$ cat config.mk
export PLATFORM = asap7
export DESIGN_NAME = if_id_queue
export DESIGN_NICKNAME = d
export VERILOG_FILES = /design/src/rtl/if_id_queue_pkg.sv /design/src/rtl/ifq_field_decode.sv /design/src/rtl/if_id_queue.sv
export SDC_FILE = /design/constraint.sdc
export NUM_CORES = 1
export LEC_CHECK = 0
export BUFFER_PORTS_ARGS = -buffer_cell BUFx4_ASAP7_75t_R
export CAP_MARGIN = 5
export CORE_ASPECT_RATIO = 1.1
export CORE_MARGIN = 1.2
export CORE_UTILIZATION = 43
export CORNER = WC
export DETAILED_ROUTE_END_ITERATION = 8
export HOLD_SLACK_MARGIN = 12.0
export PLACE_DENSITY = 0.74
export SETUP_SLACK_MARGIN = 5.0
export SYNTH_ARGS = -nofsm -noshare
export SYNTH_HDL_FRONTEND = slang
export SYNTH_SLANG_ARGS = --single-unit
$ cat constraint.sdc
# times in ps, capacitances in fF
create_clock -name clk -period 1450 [get_ports clk]
set_input_delay 72.5 -clock clk [delete_from_list [all_inputs] [get_ports clk]]
set_output_delay 72.5 -clock clk [all_outputs]
set_load 5 [all_outputs]
$ cat src/rtl/if_id_queue_pkg.sv
// Shared definitions for the fetch/decode instruction queue: field positions,
// widths, default geometry and the entry layout.
package if_id_queue_pkg;

    localparam int IFQ_DEPTH_DEFAULT = 4;
    localparam int IFQ_SKID_DEFAULT  = 1;

    localparam int XLEN     = 32;
    localparam int OPCODE_W = 6;
    localparam int FUNCT_W  = 6;
    localparam int REG_W    = 5;
    localparam int IMM_W    = 16;

    localparam int OPCODE_LSB = 26;
    localparam int RS_LSB     = 21;
    localparam int RT_LSB     = 16;
    localparam int RD_LSB     = 11;
    localparam int FUNCT_LSB  = 0;
    localparam int IMM_LSB    = 0;

    localparam logic [XLEN-1:0] NOP_IR = 32'h0000_0000;

    typedef struct packed {
        logic [XLEN-1:0] pc;
        logic [XLEN-1:0] ir;
    } ifq_entry_t;

    function automatic logic [XLEN-1:0] sign_ext_imm(input logic [IMM_W-1:0] imm);
        return {{(XLEN-IMM_W){imm[IMM_W-1]}}, imm};
    endfunction

endpackage

$ cat src/rtl/ifq_field_decode.sv
// Splits an instruction word into its register/opcode/immediate fields.
module ifq_field_decode
    import if_id_queue_pkg::*;
(
    input  logic [XLEN-1:0]     ir,
    output logic [OPCODE_W-1:0] opcode,
    output logic [REG_W-1:0]    rs,
    output logic [REG_W-1:0]    rt,
    output logic [REG_W-1:0]    rd,
    output logic [FUNCT_W-1:0]  funct,
    output logic [XLEN-1:0]     imm
);

    assign opcode = ir[OPCODE_LSB +: OPCODE_W];
    assign rs     = ir[RS_LSB +: REG_W];
    assign rt     = ir[RT_LSB +: REG_W];
    assign rd     = ir[RD_LSB +: REG_W];
    assign funct  = ir[FUNCT_LSB +: FUNCT_W];
    assign imm    = sign_ext_imm(ir[IMM_LSB +: IMM_W]);

endmodule

$ cat src/rtl/if_id_queue.sv
// Fetch-to-decode instruction queue with skid-aware stall, flush on redirect
// and a sticky overflow flag for instructions that arrive while full.
module if_id_queue
    import if_id_queue_pkg::*;
#(
    parameter int DEPTH = IFQ_DEPTH_DEFAULT,
    parameter int SKID  = IFQ_SKID_DEFAULT,
    localparam int PW   = $clog2(DEPTH),
    localparam int CW   = $clog2(DEPTH) + 1
) (
    input  logic                clk,
    input  logic                rst,
    input  logic                in_valid,
    input  logic [XLEN-1:0]     in_pc,
    input  logic [XLEN-1:0]     in_ir,
    input  logic                flush,
    output logic                stall,
    output logic                out_valid,
    input  logic                out_ready,
    output logic [XLEN-1:0]     out_pc,
    output logic [XLEN-1:0]     out_ir,
    output logic [OPCODE_W-1:0] out_opcode,
    output logic [REG_W-1:0]    out_rs,
    output logic [REG_W-1:0]    out_rt,
    output logic [REG_W-1:0]    out_rd,
    output logic [FUNCT_W-1:0]  out_funct,
    output logic [XLEN-1:0]     out_imm,
    output logic [CW-1:0]       count,
    output logic                overflow
);

    localparam logic [CW-1:0] FULL_CNT = CW'(DEPTH);
    localparam logic [CW-1:0] STALL_AT = CW'(DEPTH - SKID);
    localparam logic [PW-1:0] PTR_ONE  = PW'(1);
    localparam logic [CW-1:0] CNT_ONE  = CW'(1);

    ifq_entry_t    mem [DEPTH];
    logic [PW-1:0] head;
    logic [PW-1:0] tail;
    logic          full;
    logic          push;
    logic          pop;
    logic          drop;
    logic [CW-1:0] count_nxt;
    ifq_entry_t    head_entry;

    assign full      = (count == FULL_CNT);
    assign out_valid = (count != '0);
    assign pop       = out_valid && out_ready && !flush;
    assign push      = in_valid && !flush && (!full || pop);
    assign drop      = in_valid && !flush && full && !pop;

    always_comb begin
        count_nxt = count;
        if (flush) begin
            count_nxt = '0;
        end else begin
            case ({push, pop})
                2'b10:   count_nxt = count + CNT_ONE;
                2'b01:   count_nxt = count - CNT_ONE;
                default: count_nxt = count;
            endcase
        end
    end

    // Control state: pointers, occupancy, registered stall, sticky overflow
    always_ff @(posedge clk or posedge rst) begin
        if (rst) begin
            head     <= '0;
            tail     <= '0;
            count    <= '0;
            stall    <= 1'b0;
            overflow <= 1'b0;
        end else begin
            count <= count_nxt;
            stall <= !flush && (count_nxt >= STALL_AT);
            if (drop) begin
                overflow <= 1'b1;
            end
            if (flush) begin
                head <= '0;
                tail <= '0;
            end else begin
                if (push) begin
                    tail <= tail + PTR_ONE;
                end
                if (pop) begin
                    head <= head + PTR_ONE;
                end
            end
        end
    end

    // Storage is data only; stale contents are masked by the occupancy check
    always_ff @(posedge clk) begin
        if (push) begin
            mem[tail] <= '{pc: in_pc, ir: in_ir};
        end
    end

    always_comb begin
        head_entry = '{pc: '0, ir: NOP_IR};
        if (out_valid) begin
            head_entry = mem[head];
        end
    end

    assign out_pc = head_entry.pc;
    assign out_ir = head_entry.ir;

    ifq_field_decode u_field_decode (
        .ir     (out_ir),
        .opcode (out_opcode),
        .rs     (out_rs),
        .rt     (out_rt),
        .rd     (out_rd),
        .funct  (out_funct),
        .imm    (out_imm)
    );

endmodule
# ---- Word-level counts from Yosys, hierarchy flattened
# Memory sizes are Yosys's and may differ from the RTL's.
# Cells that the tools add are included.
dict set report totals {
  regBits 9
  ram_bits 256
  inputBits 69
  out_inout_bits 129
  wordCells 37
  n_memories 1
}
# name depth word_bits read_ports rd_ports_with_merged_regs write_ports line
set mem_list {}
lappend mem_list {mem 4 64 1 0 1 if_id_queue.sv:37} ;# ifq_entry_t mem [DEPTH];
dict set report op_classes {
  add_sub_neg 4
  order_cmp 1
  eq_ne 3
  mux 9
  reduce_logical 14
}
# cell n
set op_table {}
lappend op_table {{2-to-1 mux 64 bit} 1}
lappend op_table {{2-to-1 mux 2 bit} 4}
lappend op_table {{logical AND 1 bit} 7}
lappend op_table {{case mux 3 bit (2 select lines)} 1}
lappend op_table {{adder 2 x 1 -> 2 bit, second input constant} 2}
lappend op_table {{nonzero test 2 bit} 2}
lappend op_table {{adder 3 x 1 -> 3 bit, second input constant} 1}
lappend op_table {{== test 3 bit, second input constant} 1}
lappend op_table {{>= comparator 3 x 2 -> 1 bit, second input constant} 1}
lappend op_table {{zero test 1 bit} 3}
lappend op_table {{2-to-1 mux 3 bit} 1}
lappend op_table {{nonzero test 3 bit} 1}
lappend op_table {{subtractor 3 x 1 -> 3 bit, second input constant} 1}
lappend op_table {{== test 2 x 1 -> 1 bit, second input constant} 1}
lappend op_table {{== test 2 bit, second input constant} 1}
lappend op_table {{2-to-1 mux 1 bit} 2}
lappend op_table {{logical OR 1 bit} 1}

# ---- Depth between registers and ports, before layout
# Gate-level depths: netlist of the first run.
dict set report logic_depth {
  depth_word 10
  ltp_mapped 10
  mapped_depth_nobuf 9
}

# ---- Modules after synthesis
# Synthesis of the first run repeated with hierarchy kept, for this count alone.
dict set report hier_totals {
  cells_unflattened 1449
  hier_area_um2 185.603
}
# mod instances cells_per_inst area_per_inst_um2 seq_area_each_um2
set modules_own_cells {}
lappend modules_own_cells {if_id_queue 1 1390 181.302 78.061}
lappend modules_own_cells {ifq_field_decode 1 59 4.301 0.000}

# ---- Worst setup path before layout of the first run
# Ideal clock, no wire load.
dict set report synth_path {
  kind {register -> output}
  startpoint {register head[0]}
  endpoint {output out_imm[16]}
  t_arrival_ps 429.1
  required_time_ps 1377.5
  setup_slack_ps 948.4
  path_stages_with_launch 8
  n_path_buf 4
  path_cell_list {DFFASRHQNx1 BUFx2 BUFx2 BUFx2 NAND2x1 OA211x2 OA21x2 BUFx2}
}
dict set report synth_between {
  elab_chain_len 2
}
# item line
set synth_rtl {}
lappend synth_rtl {{from (decl)} if_id_queue.sv:38} ;# logic [PW-1:0] head;
lappend synth_rtl {{from (signal assigned)} if_id_queue.sv:88} ;# head <= head + PTR_ONE;
lappend synth_rtl {{memory read (4 x 64 bit)} --}
lappend synth_rtl {{2-to-1 mux 64 bit} if_id_queue.sv:103} ;# if (out_valid) begin
lappend synth_rtl {{to (decl)} if_id_queue.sv:27} ;# output logic [XLEN-1:0] out_imm,
# Every way passes these cells.

# ---- Worst setup path in the final report of the first run
dict set report layout_path {
  startpoint {register head[0]}
  endpoint {output out_imm[22]}
}
# Same word-level chain as after synthesis.

==> results of run 1 <==
==> layer usage <==
metal | global-route usage [%] | vias to the layer above | wire length (um)
M4 | 1.91 | 115 | 273
M1 | - | 4918 | -
M7 | 0 | - | 0
M5 | 1.66 | 0 | 101
M2 | 17.7 | 6312 | 1430
M6 | 0 | 0 | 0
M3 | 15.2 | 491 | 1620
==> what timing repair did <==
| action | CTS | global route |
|---|---|---|
| endpoints found under the setup margin | 0 | 0 |
| endpoints found under the hold margin | 208 | 0 |
| hold buffers | 68 | 0 |
==> worst max-delay path, cell delays in order, from the launching register on <==
cell         delay (ps)
DFFASRHQNx1          87
BUFx5               100
BUFx2               156
NAND2x1              27
OA211x2              59
OA21x2               67
BUFx4                66
==> power by group through the flow <==
stage,clock [uW],sequential (uW),combinational (uW)
finish,132,328,265
global route,138,331,280
CTS,134,328,267
detailed placement,0,333,263
global placement,0,333,260
floorplan,0,330,224
==> sequential cells by signal (all words and copies together) (netlist names) <==
signal,flops
tail,2
head,2
stall,1
overflow,1
mem,256
count,3
==> placed cells by master, fill, tap and decap left out, drive strengths merged, types with 2 or more instances in the layout <==
cell and count:
NOR2 194, NAND2 133, AO21 257, OAI21 2
TIEHI 9, AND2 66, INV 148, AND3 8
OR3 3, DFFHQN 256, BUF 303, AOI21 2
OA21 67, XNOR2 2, OA211 130, DFFASRHQN 9
==> logic make-up after synthesis <==
kind of cell    share of synthesized area, %
other cells                           0.0236
fa+ha+maj                              0.110
buf+inv                                 13.4
xor+xnor                               0.173
simple gates                            19.4
flops                                   42.1
compound gates                          24.9
==> stage by stage <==
step | std cells | util, % | setup WS [ps] | power, uW
after floorplan | 1457 | - | 948 | 554
after global placement | 1661 | 45.4 | 777 | 593
after detailed placement | 1661 | 45.4 | 760 | 596
after CTS | 1757 | 48.1 | 654 | 729
after global routing | 1757 | 48.1 | 606 | 749
final | 1757 | 48.1 | 634 | 725
==> path summary, 6_finish.rpt <==
check	slack [ps]	start	cells after the start	end
max	634	head[0]	6	out_imm[22]
min	23	out_ready	4	overflow
max reg2reg	757	count[0]	6	mem[1][61]
min reg2reg	82	overflow	1	overflow
max in group asynchronous	1370	rst	4	tail[0]
min in group asynchronous	42	rst	4	count[2]
==> final cells by class <==
class	count	area share [%]
multi-input combinational	871	40.2
sequential	265	38.0
timing repair buffer	280	12.9
inverter	144	3.14
clock buffer	23	3.04
tap	160	2.27
clock inverter	5	0.312
tie	9	0.192
==> run summary, run 1 <==
area grow syn2layout: 10.7%
Req. time, crit path: 1378 ps
Clk network pwr share: 18.2%
GRT Util Overall: 7.48%
clk slew on worst S/H paths: 23 ps
Final Max Tran Viols: 0
YS warnings: 1
Total Wirelength: 3.43 mm
internal power: 500 uW
Sw Pwr: 222 uW
number of remaining DRC errors: 0
initial DRC count: 206
largest net degree at the start of global routing: 82
register area: 78.1 um^2
GR Overflow Total: 0
floorplan die height: 24.2 um
Ant. Diodes: 0
drt first pass iters: 4
die area: 537 um^2
Avg Inst Size Synth: 0.128 um^2
DR vias: 11.8k
Top FF cell, synth: DFFHQNx1
Final period util: 56.3%
fmax: 1230 MHz
filler cell count: 2062
clk buf depth: 3
Leakage: 2.65 uW
Finished Cell Area: 206 um^2
Hold Crit Class: primary input to flip-flop
setup bufs post-CTS: 0
Flop pwr share: 45.2%
Post-synth top cells: DFFHQNx1, AO21x1, NOR2x1
Switching Share: 30.7%
share of post-route cells with drive strength above 1: 40.5%
critical path class: flip-flop to output port
I/O pin total: 198
TritonCTS clock tree: done
unrepaired setup endpoints after global routing: no
I/O Buffers: 197
asr flop ratio synth: 3.40%
multi-input logic area: 82.6 um^2
H-tree levels: 1
setup TNS: 0 ps
synthesized flop and latch total: 265
Final ANT Viol Nets: 0
die width: 22.2 um
Slew @ Worst Pin: 260 ps
post-layout net count: 1658
clock skew: 12.4 ps
Peak supply drop: 1230 uV
Final setup viols: 0
Post-Syn Instances: 1449
CP Capture Type: output port
Netlist cell types: 32
area of the mapped netlist: 186 um^2
max-cap viol count: 0
Final min period: 816 ps
crit start category: flip-flop
WP data arrival: 743 ps
cell taking the most area after synthesis: DFFHQNx1
outcome: complete, no violations
Core Rows: 80
first-pass GRT wire length: 5.43 mm
cts repair resizes: 0
Initial Utilization: 43.5%
routability cong.: 0.528
vias in the first global route: 11.1k
Yosys top cell area share: 40.2%
core footprint: 427 um^2
sequential fraction of the synthesis area: 42.1%
Skew-Pair Late Insertion Delay: 121 ps
Inserted Clock Buffers: 17
count leader, synth: DFFHQNx1
hold_ws: 22.6 ps
WL/cell: 1.95 um
Comb power frac: 36.6%
Cell Pwr Density: 3530 nW/um^2
Sinks on Clock Net: 265
Via density: 6.74
CP max FO: 81
Final Hold Violating Endpoints: 0
Clock Root Buffer: BUFx8
Post-DP HPWL: 2.21 mm
top post-synthesis cells by area: DFFHQNx1, AO21x1, NOR2x1, OA211x2, NAND2x1
relative slew slack: 18.8%
dpl cell area: 194 um^2
(Power assumes the default switching activity.)
==> run 2: changes to the inputs <==
--- a/config.mk
+++ b/config.mk
@@ -13,7 +13,7 @@
 export CORNER = WC
 export DETAILED_ROUTE_END_ITERATION = 8
 export HOLD_SLACK_MARGIN = 12.0
-export PLACE_DENSITY = 0.74
+export PLACE_DENSITY = 0.77
 export SETUP_SLACK_MARGIN = 5.0
 export SYNTH_ARGS = -nofsm -noshare
 export SYNTH_HDL_FRONTEND = slang
==> constraint.sdc (replaced) <==
# times in ps, capacitances in fF
create_clock -name clk -period 670 [get_ports clk]
set_input_delay 33.5 -clock clk [delete_from_list [all_inputs] [get_ports clk]]
set_output_delay 33.5 -clock clk [all_outputs]
set_load 5 [all_outputs]
==> run 2 against run 1 <==
Compared with the run above:
- combinational power grew 120%
- die area is the same
- power grew 120%
- via count grew 8.6%
- final cell count grew 8.7%
- setup slack lost 570 ps
- worst hold slack lost 7.6 ps
- sequential share of layout area shrank 2.0 points
- clock power grew 100%
- first-iteration DRC count grew 28%
- largest cell class unchanged
- register-to-register slack lost 640 ps
==> run summary, run 2 (same netlist as run 1, synthesis figures left out) <==
Cell Pwr Density: 7220 nW/um^2
H-tree levels: 1
commonest non-fill, non-tap cells in the layout: DFFHQNx1, BUFx2, AO21x1, BUFx4, NOR2x1
Final period util: 91.2%
die area: 537 um^2
post-layout net count: 1810
Max stage delay on crit path: 123 ps
filler cell count: 2023
Total Power: 1570 uW
Peak supply drop: 2600 uV
commonest non-fill, non-tap cell in the layout: DFFHQNx1
relative slew slack: 14.7%
Final setup viols: 0
routability cong.: 0.533
outcome: complete, no violations
Initial Utilization: 43.5%
share of post-route cells with drive strength above 1: 45.6%
Hold Crit Class: primary input to flip-flop
WL/cell: 1.97 um
max-cap viol count: 0
Total Wirelength: 3.76 mm
Via density: 6.74
unrepaired setup endpoints after global routing: no
TritonCTS clock tree: done
floorplan die height: 24.2 um
crit start category: flip-flop
critical path class: flip-flop to output port
Core Rows: 80
die width: 22.2 um
WP data arrival: 577 ps
Clock Root Buffer: BUFx8
Largest regs: mem: 256 flops, count: 3 flops
Final ANT Viol Nets: 0
I/O Buffers: 197
area grow syn2layout: 16.8%
GR Overflow Total: 0
Skew-Pair Late Insertion Delay: 121 ps
core footprint: 427 um^2
number of remaining DRC errors: 0
CP max FO: 65
Final Max Tran Viols: 0
slowest stage cell, crit path: DFFASRHQNx1
fmax: 1640 MHz
Final Hold Violating Endpoints: 0
GRT Util Overall: 8.27%
CP Cell Sequence: AND3x1 > INVx3 > BUFx6f > OA21x2 > BUFx4
Inserted Clock Buffers: 16
Leakage: 2.84 uW
Crit path max-delay family: buffers and inverters
Final min period: 611 ps
Reg with most FFs: mem
clk slew on worst S/H paths: 26 ps
vias in the first global route: 12.2k
Sinks on Clock Net: 265
setup TNS: 0 ps
Ant. Diodes: 0
first-pass GRT wire length: 5.94 mm
Slew @ Worst Pin: 273 ps
DR vias: 12.9k
largest net degree at the start of global routing: 81
initial DRC count: 263
Cell Count, Final, Fillers Out: 1909
drt first pass iters: 4
I/O pin total: 198
Req. time, crit path: 637 ps
WP buf/inv: 3
Post-DP HPWL: 2.35 mm
Post-Place Cells: 1684
CP Capture Type: output port
max reg flops: 256
clk buf depth: 3
clock skew: 11.2 ps
run 2: changes by cell type in the layout (fill, tap and decap cells not counted), sizes merged:
cell,change
BUF,+152
run 2: path summary, 6_finish.rpt:
path | from | to | slack (ps) | depth (start not counted)
worst max-delay path | count[0] | out_imm[30] | 59 | 5
worst max register to register | count[0] | mem[0][51] | 118 | 7
min in group asynchronous | rst | overflow | 42 | 6
max in group asynchronous | rst | stall | 596 | 6
worst min register to register | overflow | overflow | 81 | 1
worst min-delay path | in_ir[24] | mem[3][24] | 15 | 4
run 2: layout make-up:
cell class	count	area [um^2]	area share, %
Clock inverter	5	0.744	0.343
Timing Repair Buffer	433	38.3	17.7
Multi-Input combinational cell	871	82.6	38.1
Inverter	144	6.44	2.97
Sequential cell	265	78.1	36.0
Tap cell	160	4.67	2.15
Clock buffer	22	5.51	2.54
Tie cell	9	0.394	0.182
run 2: power breakdown:
group          total [uW]  switching [uW]  leakage (uW)  internal [uW]
logic                 590             268          1.90            320
clock network         267             129         0.126            137
registers             709            92.0         0.813            616
total                1570             489          2.84           1070
run 2: per-stage QoR:
| stage | worst slack, ps | util [%] | hold slack (ps) | area (um^2) |
|---|---|---|---|---|
| final | 59.0 | 50.8 | 15.0 | 217 |
| after global routing | 29.9 | 50.8 | 12.5 | 217 |
| after CTS | 56.2 | 50.6 | 12.0 | 216 |
| after detailed placement | 140 | 45.9 | 75.8 | 196 |
| after global placement | 148 | 45.9 | 75.2 | 196 |
| after floorplan | 182 | - | 35.0 | 186 |
run 2: worst min-delay path: cells and delay by family:
family          cells  cell delay, ps
compound gates      1              33
buf+inv             3              93
run 2: per-layer routing:
metal	up-vias	wire [um]	global-route usage, %
M7	-	0	0
M3	662	1850	17.4
M4	112	366	1.97
M5	0	112	1.85
M2	6863	1430	18.9
M1	5222	-	-
M6	0	0	0
run 2: repair_timing:
action	CTS	global route
setup buffers	0	0
gates resized for setup	0	0
hold endpoints to repair	274	13
hold buffers	188	10
